### src/rtl/bits_packet_sequencer.sv
// ---------------------------------------------------------------------------
// bits_packet_sequencer
//
// Header/payload sequencer for the BITS packet decoder. Sits between the
// bit-window shifter (upstream) and the literal-number datapath number_top.
// It parses the 3-bit version and 3-bit type ID of each packet. It hands
// literal payloads to number_top and parses operator length fields. It also
// tells the shifter how many bits to drop. Operator nesting is not tracked
// here; a downstream operator-stack block consumes op_valid/op_len.
//
// Optional feature macro: BITS_VERSION_SUM_EN
//   defined   -> version_sum accumulates every parsed version (mod 2^SUM_W)
//   undefined -> no accumulator is built, version_sum is tied to 0
//
// Ports
//   clk, resetB        clock, synchronous active-low reset
//   start              pulse, begin parsing at the current window (ignored
//                      while busy)
//   stream_end         upstream has no bits beyond win_count
//   win_bits/win_count bit window (bit 79 = next bit) and its valid length
//   consume/consume_n  registered pulse: shifter drops consume_n bits
//   lit_enable         one-cycle enable to number_top
//   lit_bits           numberFromBits to number_top (= win_bits)
//   lit_valid_nibbles  validNibbles from number_top (registered there)
//   lit_number         number from number_top (left-justified nibbles)
//   pkt_valid          pulse, header parsed; pkt_version/pkt_type hold it
//   literal_valid      pulse, literal_value holds the decoded literal
//   op_valid           pulse, op_len_type/op_len hold the length field
//   version_sum        running sum of parsed versions
//   busy               state is not IDLE/DONE/ERR
//   done / error       sticky end-of-stream / malformed-stream flags
// ---------------------------------------------------------------------------
module bits_packet_sequencer #(
  parameter int SUM_W = 16
) (
  input  logic             clk,
  input  logic             resetB,
  input  logic             start,
  input  logic             stream_end,
  input  logic [79:0]      win_bits,
  input  logic [6:0]       win_count,
  output logic             consume,
  output logic [6:0]       consume_n,
  output logic             lit_enable,
  output logic [79:0]      lit_bits,
  input  logic [15:0]      lit_valid_nibbles,
  input  logic [63:0]      lit_number,
  output logic             pkt_valid,
  output logic [2:0]       pkt_version,
  output logic [2:0]       pkt_type,
  output logic             literal_valid,
  output logic [63:0]      literal_value,
  output logic             op_valid,
  output logic             op_len_type,
  output logic [14:0]      op_len,
  output logic [SUM_W-1:0] version_sum,
  output logic             busy,
  output logic             done,
  output logic             error
);

  typedef enum logic [2:0] {
    IDLE, HDR, LIT, LIT_WAIT, OP, DONE, ERR
  } seqState_t;

  seqState_t state;

  function automatic logic [4:0] popCount16(input logic [15:0] v);
    logic [4:0] c;
    c = '0;
    for (int i = 0; i < 16; i++) c = c + {4'b0000, v[i]};
    return c;
  endfunction

  // Literal geometry: n nibbles occupy 5n window bits. number_top packs the
  // nibbles from bit 63 down, so the value is right-justified by 4*(16-n).
  logic [4:0] nibCnt;
  logic [6:0] litLen;
  logic [6:0] litShift;
  logic [6:0] opNeed;

  assign nibCnt   = popCount16(lit_valid_nibbles);
  assign litLen   = {nibCnt, 2'b00} + {2'b00, nibCnt};
  assign litShift = {5'd16 - nibCnt, 2'b00};
  // Length-type bit picks a 15-bit bit length or an 11-bit packet count.
  assign opNeed   = win_bits[79] ? 7'd12 : 7'd16;

  assign lit_bits = win_bits;
  assign busy     = (state != IDLE) && (state != DONE) && (state != ERR);

  always_ff @(posedge clk) begin
    if (!resetB) begin
      state         <= IDLE;
      consume       <= 1'b0;
      consume_n     <= '0;
      lit_enable    <= 1'b0;
      pkt_valid     <= 1'b0;
      pkt_version   <= '0;
      pkt_type      <= '0;
      literal_valid <= 1'b0;
      literal_value <= '0;
      op_valid      <= 1'b0;
      op_len_type   <= 1'b0;
      op_len        <= '0;
      done          <= 1'b0;
      error         <= 1'b0;
    end else begin
      consume       <= 1'b0;
      lit_enable    <= 1'b0;
      pkt_valid     <= 1'b0;
      literal_valid <= 1'b0;
      op_valid      <= 1'b0;

      // The shifter updates the window on the edge that samples consume,
      // so every window-reading state idles while consume is high.
      unique case (state)
        IDLE, DONE, ERR: begin
          if (start) begin
            state <= HDR;
            done  <= 1'b0;
            error <= 1'b0;
          end
        end

        HDR: begin
          if (!consume) begin
            if (stream_end && (win_count < 7'd11)) begin
              // Fewer bits than the smallest packet: trailing padding.
              state <= DONE;
              done  <= 1'b1;
            end else if (win_count >= 7'd6) begin
              pkt_version <= win_bits[79:77];
              pkt_type    <= win_bits[76:74];
              pkt_valid   <= 1'b1;
              consume     <= 1'b1;
              consume_n   <= 7'd6;
              state       <= (win_bits[76:74] == 3'd4) ? LIT : OP;
            end
          end
        end

        LIT: begin
          // Either the window is full or it already holds every remaining
          // bit, so number_top sees the whole literal.
          if (!consume && ((win_count == 7'd80) || stream_end)) begin
            lit_enable <= 1'b1;
            state      <= LIT_WAIT;
          end
        end

        LIT_WAIT: begin
          // number_top registers on the lit_enable cycle; its result is
          // usable once lit_enable has dropped.
          if (!lit_enable) begin
            if ((nibCnt == 5'd16) && win_bits[4]) begin
              // 16th group still continues: literal wider than 64 bits.
              state <= ERR;
              error <= 1'b1;
            end else if (litLen > win_count) begin
              state <= ERR;
              error <= 1'b1;
            end else begin
              literal_value <= lit_number >> litShift;
              literal_valid <= 1'b1;
              consume       <= 1'b1;
              consume_n     <= litLen;
              state         <= HDR;
            end
          end
        end

        OP: begin
          if (!consume) begin
            if (win_count >= opNeed) begin
              op_len_type <= win_bits[79];
              op_len      <= win_bits[79] ? {4'b0000, win_bits[78:68]}
                                          : win_bits[78:64];
              op_valid    <= 1'b1;
              consume     <= 1'b1;
              consume_n   <= opNeed;
              state       <= HDR;
            end else if (stream_end) begin
              state <= ERR;
              error <= 1'b1;
            end
          end
        end

        default: state <= IDLE;
      endcase
    end
  end

`ifdef BITS_VERSION_SUM_EN
  // Accumulates from the registered header pulse, so the sum trails
  // pkt_valid by one cycle. Cleared on every accepted start.
  logic [SUM_W-1:0] sumAcc;

  always_ff @(posedge clk) begin
    if (!resetB)             sumAcc <= '0;
    else if (start && !busy) sumAcc <= '0;
    else if (pkt_valid)      sumAcc <= sumAcc + SUM_W'(pkt_version);
  end

  assign version_sum = sumAcc;
`else
  assign version_sum = '0;
`endif

endmodule

### config.mk
export PLATFORM = asap7
export DESIGN_NAME = bits_packet_sequencer
export DESIGN_NICKNAME = d
export VERILOG_FILES = /design/src/rtl/bits_packet_sequencer.sv
export SDC_FILE = /design/constraint.sdc
export NUM_CORES = 1
export LEC_CHECK = 0
export ABC_CLOCK_PERIOD_IN_PS = 2690
export BUFFER_PORTS_ARGS = -buffer_cell BUFx2_ASAP7_75t_R
export CAP_MARGIN = 20
export CORE_UTILIZATION = 55
export CORNER = WC
export DETAILED_ROUTE_END_ITERATION = 7
export PLACE_DENSITY = 0.95
export SLEW_MARGIN = 20
export SYNTH_ARGS = -nofsm -noshare
export SYNTH_HDL_FRONTEND = slang
export SYNTH_SLANG_ARGS = --single-unit
### constraint.sdc
# times in ps, capacitances in fF
create_clock -name clk -period 2690 [get_ports clk]
set_clock_uncertainty 20 [all_clocks]
set_input_delay 538 -clock clk [delete_from_list [all_inputs] [get_ports clk]]
set_output_delay 538 -clock clk [all_outputs]
set_load 3 [all_outputs]
Yosys cells after proc, flatten, opt, wreduce, memory -nomap -nowiden
Index checks and enable logic that the tools add are counted.
{"block": "classes", "add_sub_neg": 17, "magnitude_cmp": 4, "eq_ne": 27, "shifts": 1, "muxes": 45, "bitwise": 5, "reduce_logical": 24}
{"cell": "64-bit by 7-bit right shift with 64-bit output", "n": 1}
{"cell": "7-bit 2-to-1 mux", "n": 8}
{"cell": "5-bit by 1-bit adder with 5-bit output", "n": 11}
{"cell": "3-bit 2-to-1 mux", "n": 12}
{"cell": "2-bit inequality test, second input constant", "n": 13}
{"cell": "7-bit one-hot mux with 3 select lines", "n": 1}
{"cell": "1-bit 2-to-1 mux", "n": 18}
{"cell": "15-bit 2-to-1 mux", "n": 1}
{"cell": "3-bit inequality test, second input constant", "n": 5}
{"cell": "3-bit one-hot mux with 5 select lines", "n": 1}
{"cell": "7-bit AND reduction", "n": 2}
{"cell": "3-bit == test, second input constant", "n": 4}
{"cell": "4-bit AND reduction", "n": 3}
{"cell": "9-bit AND reduction", "n": 1}
{"cell": "3-bit nonzero test", "n": 3}
{"cell": "2-bit AND reduction", "n": 4}
{"cell": "7-bit by 5-bit adder with 7-bit output", "n": 1}
{"cell": "7-bit == test, second input constant", "n": 1}
{"cell": "7-bit by 3-bit >= comparator with 1-bit output, second input constant", "n": 1}
{"cell": "7-bit by 5-bit >= comparator with 1-bit output", "n": 1}
{"cell": "7-bit greater-than comparator", "n": 1}
{"cell": "7-bit by 4-bit < comparator with 1-bit output, second input constant", "n": 1}
{"cell": "3-bit by 2-bit == test with 1-bit output, second input constant", "n": 2}
{"cell": "1-bit one-hot mux with 3 select lines", "n": 2}
{"cell": "other kinds (17)", "n": 25}
{"block": "totals", "ff_bits": 103, "inputBits": 171, "output_inout_bits": 197, "word_cells": 137}

Logic depth before layout (Yosys ltp)
Gate-level depths: netlist of run 1.
{"block": "depth", "ltp_word": 21, "mapped_depth": 27}

Worst setup path before layout of run 1
No wires, ideal clock.
{"block": "synth_path", "path_type": "in2reg", "start": "input lit_valid_nibbles[7]", "end": "register literal_value[28]", "setup_ps": 27.6, "arrival_time_ps": 1985.8, "path_slack_ps": 656.7, "path_stages": 25, "path_cell_list": "INVx1 -> FAx1 -> INVx1 -> FAx1 -> INVx1 -> FAx1 -> INVx1 -> FAx1 -> NAND2x2 -> INVx1 -> FAx1 -> INVx1 -> BUFx2 -> BUFx2 -> FAx1 -> OR2x2 -> AND2x2 -> AO32x1 -> OA21x2 -> OR3x1 -> AOI21x1 -> OA21x2 -> BUFx3 -> AO32x1 -> BUFx2"}
{"block": "synth_via", "elab_chain_cells": 13, "elab_cells_between_ends": 18, "cone_classes": "11 x add/sub; 1 x order compare; 1 x eq/ne; 1 x shift; 2 x bitwise; 2 x reduce/logical"}
{"item": "from (decl)", "line": "46", "source": "input logic [15:0] lit_valid_nibbles,"}
{"item": "5-bit by 1-bit adder with 5-bit output (*) (9 in series)", "line": "71", "source": "for (int i = 0; i < 16; i++) c = c + {4'b0000, v[i]};"}
{"item": "7-bit by 5-bit adder with 7-bit output or 5-bit == test (tied branches)", "line": "83, 155"}
{"item": "7-bit greater-than comparator or 1-bit logical AND (tied branches)", "line": "159, 155"}
{"item": "1-bit inverter (no line)"}
{"item": "4-bit AND reduction (no line)"}
{"item": "to (signal assigned)", "line": "163", "source": "literal_value <= lit_number >> litShift;"}
{"item": "to (decl)", "line": "52", "source": "output logic [63:0] literal_value,"}
Mark *: on every way between the ends. The rest lies on a longest branch, timed or not.
A chain may end at the register's enable or synchronous reset.

Worst setup path in the final report of run 1
{"block": "layout_path", "start": "input lit_valid_nibbles[7]", "end": "register literal_value[16]"}
Same word-level chain as after synthesis.

==> flow_summary.json, run 1 <==
{
  "drive_gt1_share_pct": 39.7,
  "grt_use_total_pct": 12.1,
  "cts-root-to-sink-buffers": 2,
  "hold_path.class": "flip-flop to flip-flop",
  "crit_path_start_kind": "input pin",
  "ys_seq_elements": 103,
  "worstMarginPinSlew_ps": 272,
  "yosys_warnings": 1,
  "htree_levels": 3,
  "r2r_end": "literal_value[35]$_SDFFE_PN0P_",
  "drv_cap": 0,
  "post_cts_resize_count": 0,
  "yosysTopAreaCell": "DFFHQNx1",
  "cts_buffers": 9,
  "place.gp.congestion": 0.580,
  "first_pass_iters": 4,
  "layout.cells.non_filler": 1354,
  "clkSinkCount": 103,
  "drt-initial-drc-count": 408,
  "nNetsFinal": 1419,
  "io_buffers": 225,
  "start_util_pct": 55.7,
  "worstSetupStartpoint": "lit_valid_nibbles[7]",
  "critPathMaxStageDelay_ps": 155,
  "place_inst": 1330,
  "syn-cell-area_sq_um": 128,
  "final_common_cell": "BUFx2",
  "die_area_sq_um": 298,
  "rrSetupSlack_ps": 2022,
  "yosys.area_share.simple_pct": 20.9,
  "tritoncts": "done",
  "core_area_sq_um": 229,
  "grt_pass1_wl_mm": 4.77,
  "grt_pass1_vias": 9617,
  "end_kind": "flip-flop",
  "r2r_start": "state[1]$_SDFFE_PN0P_",
  "drv_slew": 0,
  "crit_end": "literal_value[16]$_SDFFE_PN0P_",
  "drc_errors": 0,
  "synth_xor_area_share_pct": 1.13,
  "die_y_um": 17.2,
  "dp_hpwl_mm": 2.49,
  "clk_latency_ps": 99,
  "cts_hold_buf": 0,
  "antenna_cells": 0,
  "rr_worst_depth": 7,
  "dieWidth_um": 17.2,
  "status": "finished, final reports clean",
  "clk_pin_slew_ps": 44,
  "wl_per_cell_um": 2.36,
  "via_count": 11051,
  "synth_area_per_cell_sq_um": 0.106,
  "via_per_inst": 8.16,
  "crit_fanout": 68,
  "rsz0062_at_grt": "no",
  "required_ps": 2742,
  "synth-compound-area-share_pct": 32.6,
  "syn2layout_area_growth_pct": 5.87,
  "wirelength_mm": 3.19,
  "hold_violations": 0,
  "hold_ws_ps": 57.8,
  "synth_cell_types": 44,
  "grt_start_max_net_pins": 94,
  "synth_top_area_share_pct": 23.5,
  "synthTopCellsByArea": "DFFHQNx1 23%, BUFx2 11%, OA211x2 8.2%",
  "crit_top_cell": "FAx1",
  "fin_setup_tns_ps": 0,
  "clock-root-buffer": "BUFx4",
  "yosys.area_share.adder_pct": 2.06,
  "final_cell_mix": "232 x BUFx2, 175 x INVx1, 103 x DFFHQNx1",
  "worstSetupPathType": "input pin to flip-flop",
  "crit_slowest_cell": "FAx1",
  "gr-total-overflow": 0,
  "slew_headroom_pct": 15.2,
  "fmax_ghz": 0.493,
  "synthCells": 1201,
  "cp.arrival_ps": 2081,
  "synth_comb_area_leader": "compound AO/OA/AOI/OAI gates",
  "cts_setup_buffers": 0,
  "ys_seq_area_share_pct": 23.5,
  "period_minus_slack_ps": 2029,
  "drtAntennaViolNets": 0,
  "post-route-period-util_pct": 75.4,
  "pin_count": 368,
  "fill_cells": 1216,
  "setup_viol": 0,
  "rows": 56
}
[cells by family after synthesis]
| kind of cell | after synthesis |
|---|---|
| AOI/OAI and AO/OA | 369 |
| xor gates and xnor gates | 9 |
| adders and majority gates | 14 |
| buffers and inverters | 408 |
| DFF | 103 |
| other | 1 |
| and+or+nand+nor | 297 |
[flip-flops by register name, indices dropped and copies added, names as in the netlist]
name	cells
literal_value	64
op_len	15
consume_n	7
pkt_type	3
pkt_version	3
state	3
consume	1
done	1
error	1
lit_enable	1
literal_valid	1
op_len_type	1
op_valid	1
pkt_valid	1
[worst max-delay path: cells and delay by family]
family | cells | cell delay [ps]
AND/OR/NAND/NOR | 4 | 198
buffers and inverters | 10 | 390
AO/OA/AOI/OAI | 5 | 264
adder cells (fa/ha/maj) | 6 | 676
[per-layer routing]
| layer | global-route usage [%] | vias to the layer above | routed length, um |
|---|---|---|---|
| M1 | - | 4022 | - |
| M2 | 27.8 | 5513 | 1010 |
| M3 | 22.9 | 1191 | 1460 |
| M4 | 4.43 | 303 | 531 |
| M5 | 4.29 | 22 | 186 |
| M6 | 0.230 | 0 | 3 |
| M7 | 0 | - | 0 |
[synthesized netlist by cell type (all sizes together)]
cell type and count:
AND2 52, AND3 51, AND4 7, AND5 1, AO21 102, AO211 2
AO22 33, AO31 1, AO32 53, AOI21 9, AOI211 13, AOI221 1
BUF 230, DFFHQN 103, FA 11, INV 178, MAJ 3, NAND2 36
NAND3 1, NOR2 42, NOR3 2, OA21 35, OA211 90, OA22 1
OA31 1, OA33 1, OAI21 16, OAI22 11, OR2 35, OR3 58
OR4 10, OR5 2, TIELO 1, XNOR2 5, XOR2 4
[cell type report]
cell class | count | area, sq um | area share (%)
tap | 112 | 3.27 | 2.41
timing repair buffer | 240 | 18.3 | 13.5
multi-input combinational | 689 | 72.5 | 53.6
tie | 16 | 0.700 | 0.517
clock buffer | 13 | 1.98 | 1.46
sequential | 103 | 30.0 | 22.2
inverter | 178 | 7.86 | 5.80
clock inverter | 3 | 0.714 | 0.528
[stage by stage]
step	utilization [%]	area [sq um]	setup slack, ps
6_report	59.0	135	661
5_1_grt	59.0	135	602
4_1_cts	58.4	134	634
3_5_place_dp	57.3	131	534
3_3_place_gp	57.3	131	573
2_1_floorplan	-	129	657
[how the worst min path moves through the flow]
stage | to | slack (ps) | start | cells after the start
detailed placement | literal_value[40]$_SDFFE_PN0P_ | 58 | literal_value[40]$_SDFFE_PN0P_ | 1
global route | literal_value[43]$_SDFFE_PN0P_ | 60 | literal_value[43]$_SDFFE_PN0P_ | 1
CTS | literal_value[43]$_SDFFE_PN0P_ | 58 | literal_value[43]$_SDFFE_PN0P_ | 1
floorplan | literal_value[40]$_SDFFE_PN0P_ | 54 | literal_value[40]$_SDFFE_PN0P_ | 1
global placement | literal_value[43]$_SDFFE_PN0P_ | 57 | literal_value[43]$_SDFFE_PN0P_ | 1
finish | literal_value[43]$_SDFFE_PN0P_ | 58 | literal_value[43]$_SDFFE_PN0P_ | 1
Power of run 1 is left out: the tool's default activity adds up to more than one toggle a clock period on the data nets, which glitch-free logic cannot reach.
==> run 2, diff against run 1 <==
Settings changed: ABC_AREA from default to 1, ABC_CLOCK_PERIOD_IN_PS 2690 to 1760, CORE_UTILIZATION 55 to 48, PLACE_DENSITY 0.95 to 0.9.
Clock period 2690 ps to 1760 ps, I/O delays scaled along.
==> run 2 against run 1 <==
Effect of this change:
- via count down 5.5%
- highest routed layer unchanged
- routed wire length grew 0.91%
- largest cell class unchanged
- worst setup slack got worse by 490 ps
- synthesized cell count is 3.3% higher
==> flow_summary.json, run 2 <==
{
  "post-route-period-util_pct": 90.5,
  "pin_count": 368,
  "yosysTopAreaCell": "DFFHQNx1",
  "setup_slack_ps": 168,
  "die_y_um": 18.7,
  "grt_use_total_pct": 10.8,
  "cts_setup_buffers": 0,
  "path_cells": "BUFx2, FAx1, FAx1, INVx1, FAx1, FAx1, INVx1, FAx1, BUFx2, NAND2x1, NOR2x1, XOR2x2, NOR2x1, INVx2, NOR2x1, NAND3x1, OAI21x1",
  "synth_area_per_cell_sq_um": 0.108,
  "clkSinkCount": 103,
  "largest_reg_flops": 64,
  "gr-total-overflow": 0,
  "via_per_inst": 7.17,
  "rows": 61,
  "grt_pass1_wl_mm": 4.77,
  "place_inst": 1436,
  "hold_violations": 0,
  "synthTopCellsByArea": "DFFHQNx1 22%, AO21x1 9.4%, BUFx2 9.2%",
  "drv_cap": 0,
  "period_minus_slack_ps": 1592,
  "via_count": 10443,
  "syn2layout_area_growth_pct": 8.29,
  "synth_common_cells": "185 x INVx1, 169 x BUFx2, 144 x AO21x1, 132 x AND2x2, 103 x DFFHQNx1",
  "crit_fanout": 24,
  "ys_seq_area_share_pct": 22.3,
  "fin_setup_tns_ps": 0,
  "drv_slew": 0,
  "worstSetupPathType": "input pin to flip-flop",
  "clk_pin_slew_ps": 55,
  "yosysMostFrequentCell": "INVx1",
  "wl_m2_mm": 1.05,
  "post_cts_resize_count": 0,
  "io_buffers": 225,
  "nNetsFinal": 1511,
  "rsz0062_at_grt": "no",
  "die_area_sq_um": 351,
  "clock-root-buffer": "BUFx4",
  "wirelength_mm": 3.22,
  "drc_errors": 0,
  "place_ws_ps": 68.8,
  "final_common_cell": "BUFx2",
  "place.gp.congestion": 0.618,
  "critPathMaxStageDelay_ps": 150,
  "wl_m4_um": 548,
  "layout.cells.non_filler": 1456,
  "synthCells": 1241,
  "hold_path.class": "flip-flop to flip-flop",
  "core_area_sq_um": 275,
  "drtAntennaViolNets": 0,
  "cts_buffers": 9,
  "drt-initial-drc-count": 289,
  "dp_hpwl_mm": 2.67,
  "cts_hold_buf": 0,
  "highest_layer": "M6",
  "reg_top3": "literal_value: 64 flops, op_len: 15 flops, consume_n: 7 flops",
  "final_cell_mix": "235 x BUFx2, 182 x INVx1, 144 x AO21x1",
  "synth_top_area_share_pct": 22.3,
  "synth_cell_types": 38,
  "clk_latency_ps": 106,
  "cp.arrival_ps": 1671,
  "dr_wl_m3_mm": 1.40,
  "end_kind": "flip-flop",
  "start_util_pct": 48.9,
  "required_ps": 1839,
  "synth_flop_cell": "DFFHQNx1",
  "worstMarginPinSlew_ps": 255,
  "antenna_cells": 0,
  "dieWidth_um": 18.7,
  "largest_register": "literal_value",
  "async_flop_share_pct": 0,
  "wl_per_cell_um": 2.21,
  "tritoncts": "done",
  "first_pass_iters": 4,
  "grt_start_max_net_pins": 66,
  "cts-root-to-sink-buffers": 2,
  "grt_pass1_vias": 9327,
  "crit_slowest_cell": "FAx1",
  "fill_cells": 1339,
  "slew_headroom_pct": 20.3,
  "fmax_ghz": 0.628,
  "syn-cell-area_sq_um": 134,
  "htree_levels": 3,
  "yosys_warnings": 1,
  "drive_gt1_share_pct": 35.6,
  "crit_path_start_kind": "input pin",
  "ys_seq_elements": 103,
  "status": "finished, final reports clean",
  "setup_viol": 0,
  "crit_top_cell": "FAx1"
}
## run 2: through the flow
step           util (%)  hold WS (ps)  cell area (sq um)
3_5_place_dp       51.6          57.1                142
6_report           53.0          55.7                146
3_3_place_gp       51.4          56.7                141
4_1_cts            52.7          56.5                145
2_1_floorplan         -          54.2                135
5_1_grt            53.0          57.7                146
## run 2: worst paths after layout
path | slack (ps) | start | depth (start not counted) | end
min reg2reg | 56 | literal_value[12]$_SDFFE_PN0P_ | 1 | literal_value[12]$_SDFFE_PN0P_
max | 168 | lit_valid_nibbles[1] | 17 | literal_value[36]$_SDFFE_PN0P_
min | 56 | literal_value[12]$_SDFFE_PN0P_ | 1 | literal_value[12]$_SDFFE_PN0P_
max reg2reg | 1175 | state[2]$_SDFFE_PN0P_ | 8 | consume_n[4]$_SDFFE_PN0P_
## run 2: worst max-delay path, delay by kind of cell
| kind | cells | cell delay [ps] |
|---|---|---|
| fa+ha+maj | 5 | 530 |
| simple gates | 5 | 356 |
| buf+inv | 5 | 267 |
| xor+xnor | 1 | 124 |
| compound gates | 1 | 23 |
## run 2: cell type report
cell class / count / area, sq um / area share, %
clock buffer: 9 / 0.919 / 0.631
clock inverter: 7 / 2.19 / 1.50
inverter: 192 / 8.60 / 5.91
multi-input combinational: 760 / 80.6 / 55.3
sequential: 103 / 30.0 / 20.6
tap: 122 / 3.56 / 2.44
tie: 16 / 0.700 / 0.481
timing repair buffer: 247 / 19.0 / 13.1
## run 2: cell families (layout without fill, tap and decap cells)
family,after synthesis,in the layout,synth area share [%]
AOI/OAI and AO/OA,359,359,28.4
xor gates and xnor gates,5,5,0.596
adders and majority gates,13,13,1.87
buffers and inverters,377,455,17.7
DFF,103,103,22.3
other,1,16,0.0325
and+or+nand+nor,383,383,29.1
## run 2: layer usage
layer / track usage (%) / vias to the layer above
M7: 0 / -
M6: 0.357 / 0
M5: 4.52 / 36
M4: 5.62 / 216
M3: 19.3 / 870
M2: 23.7 / 5290
M1: - / 4031
Power of run 2 is left out for the same reason.
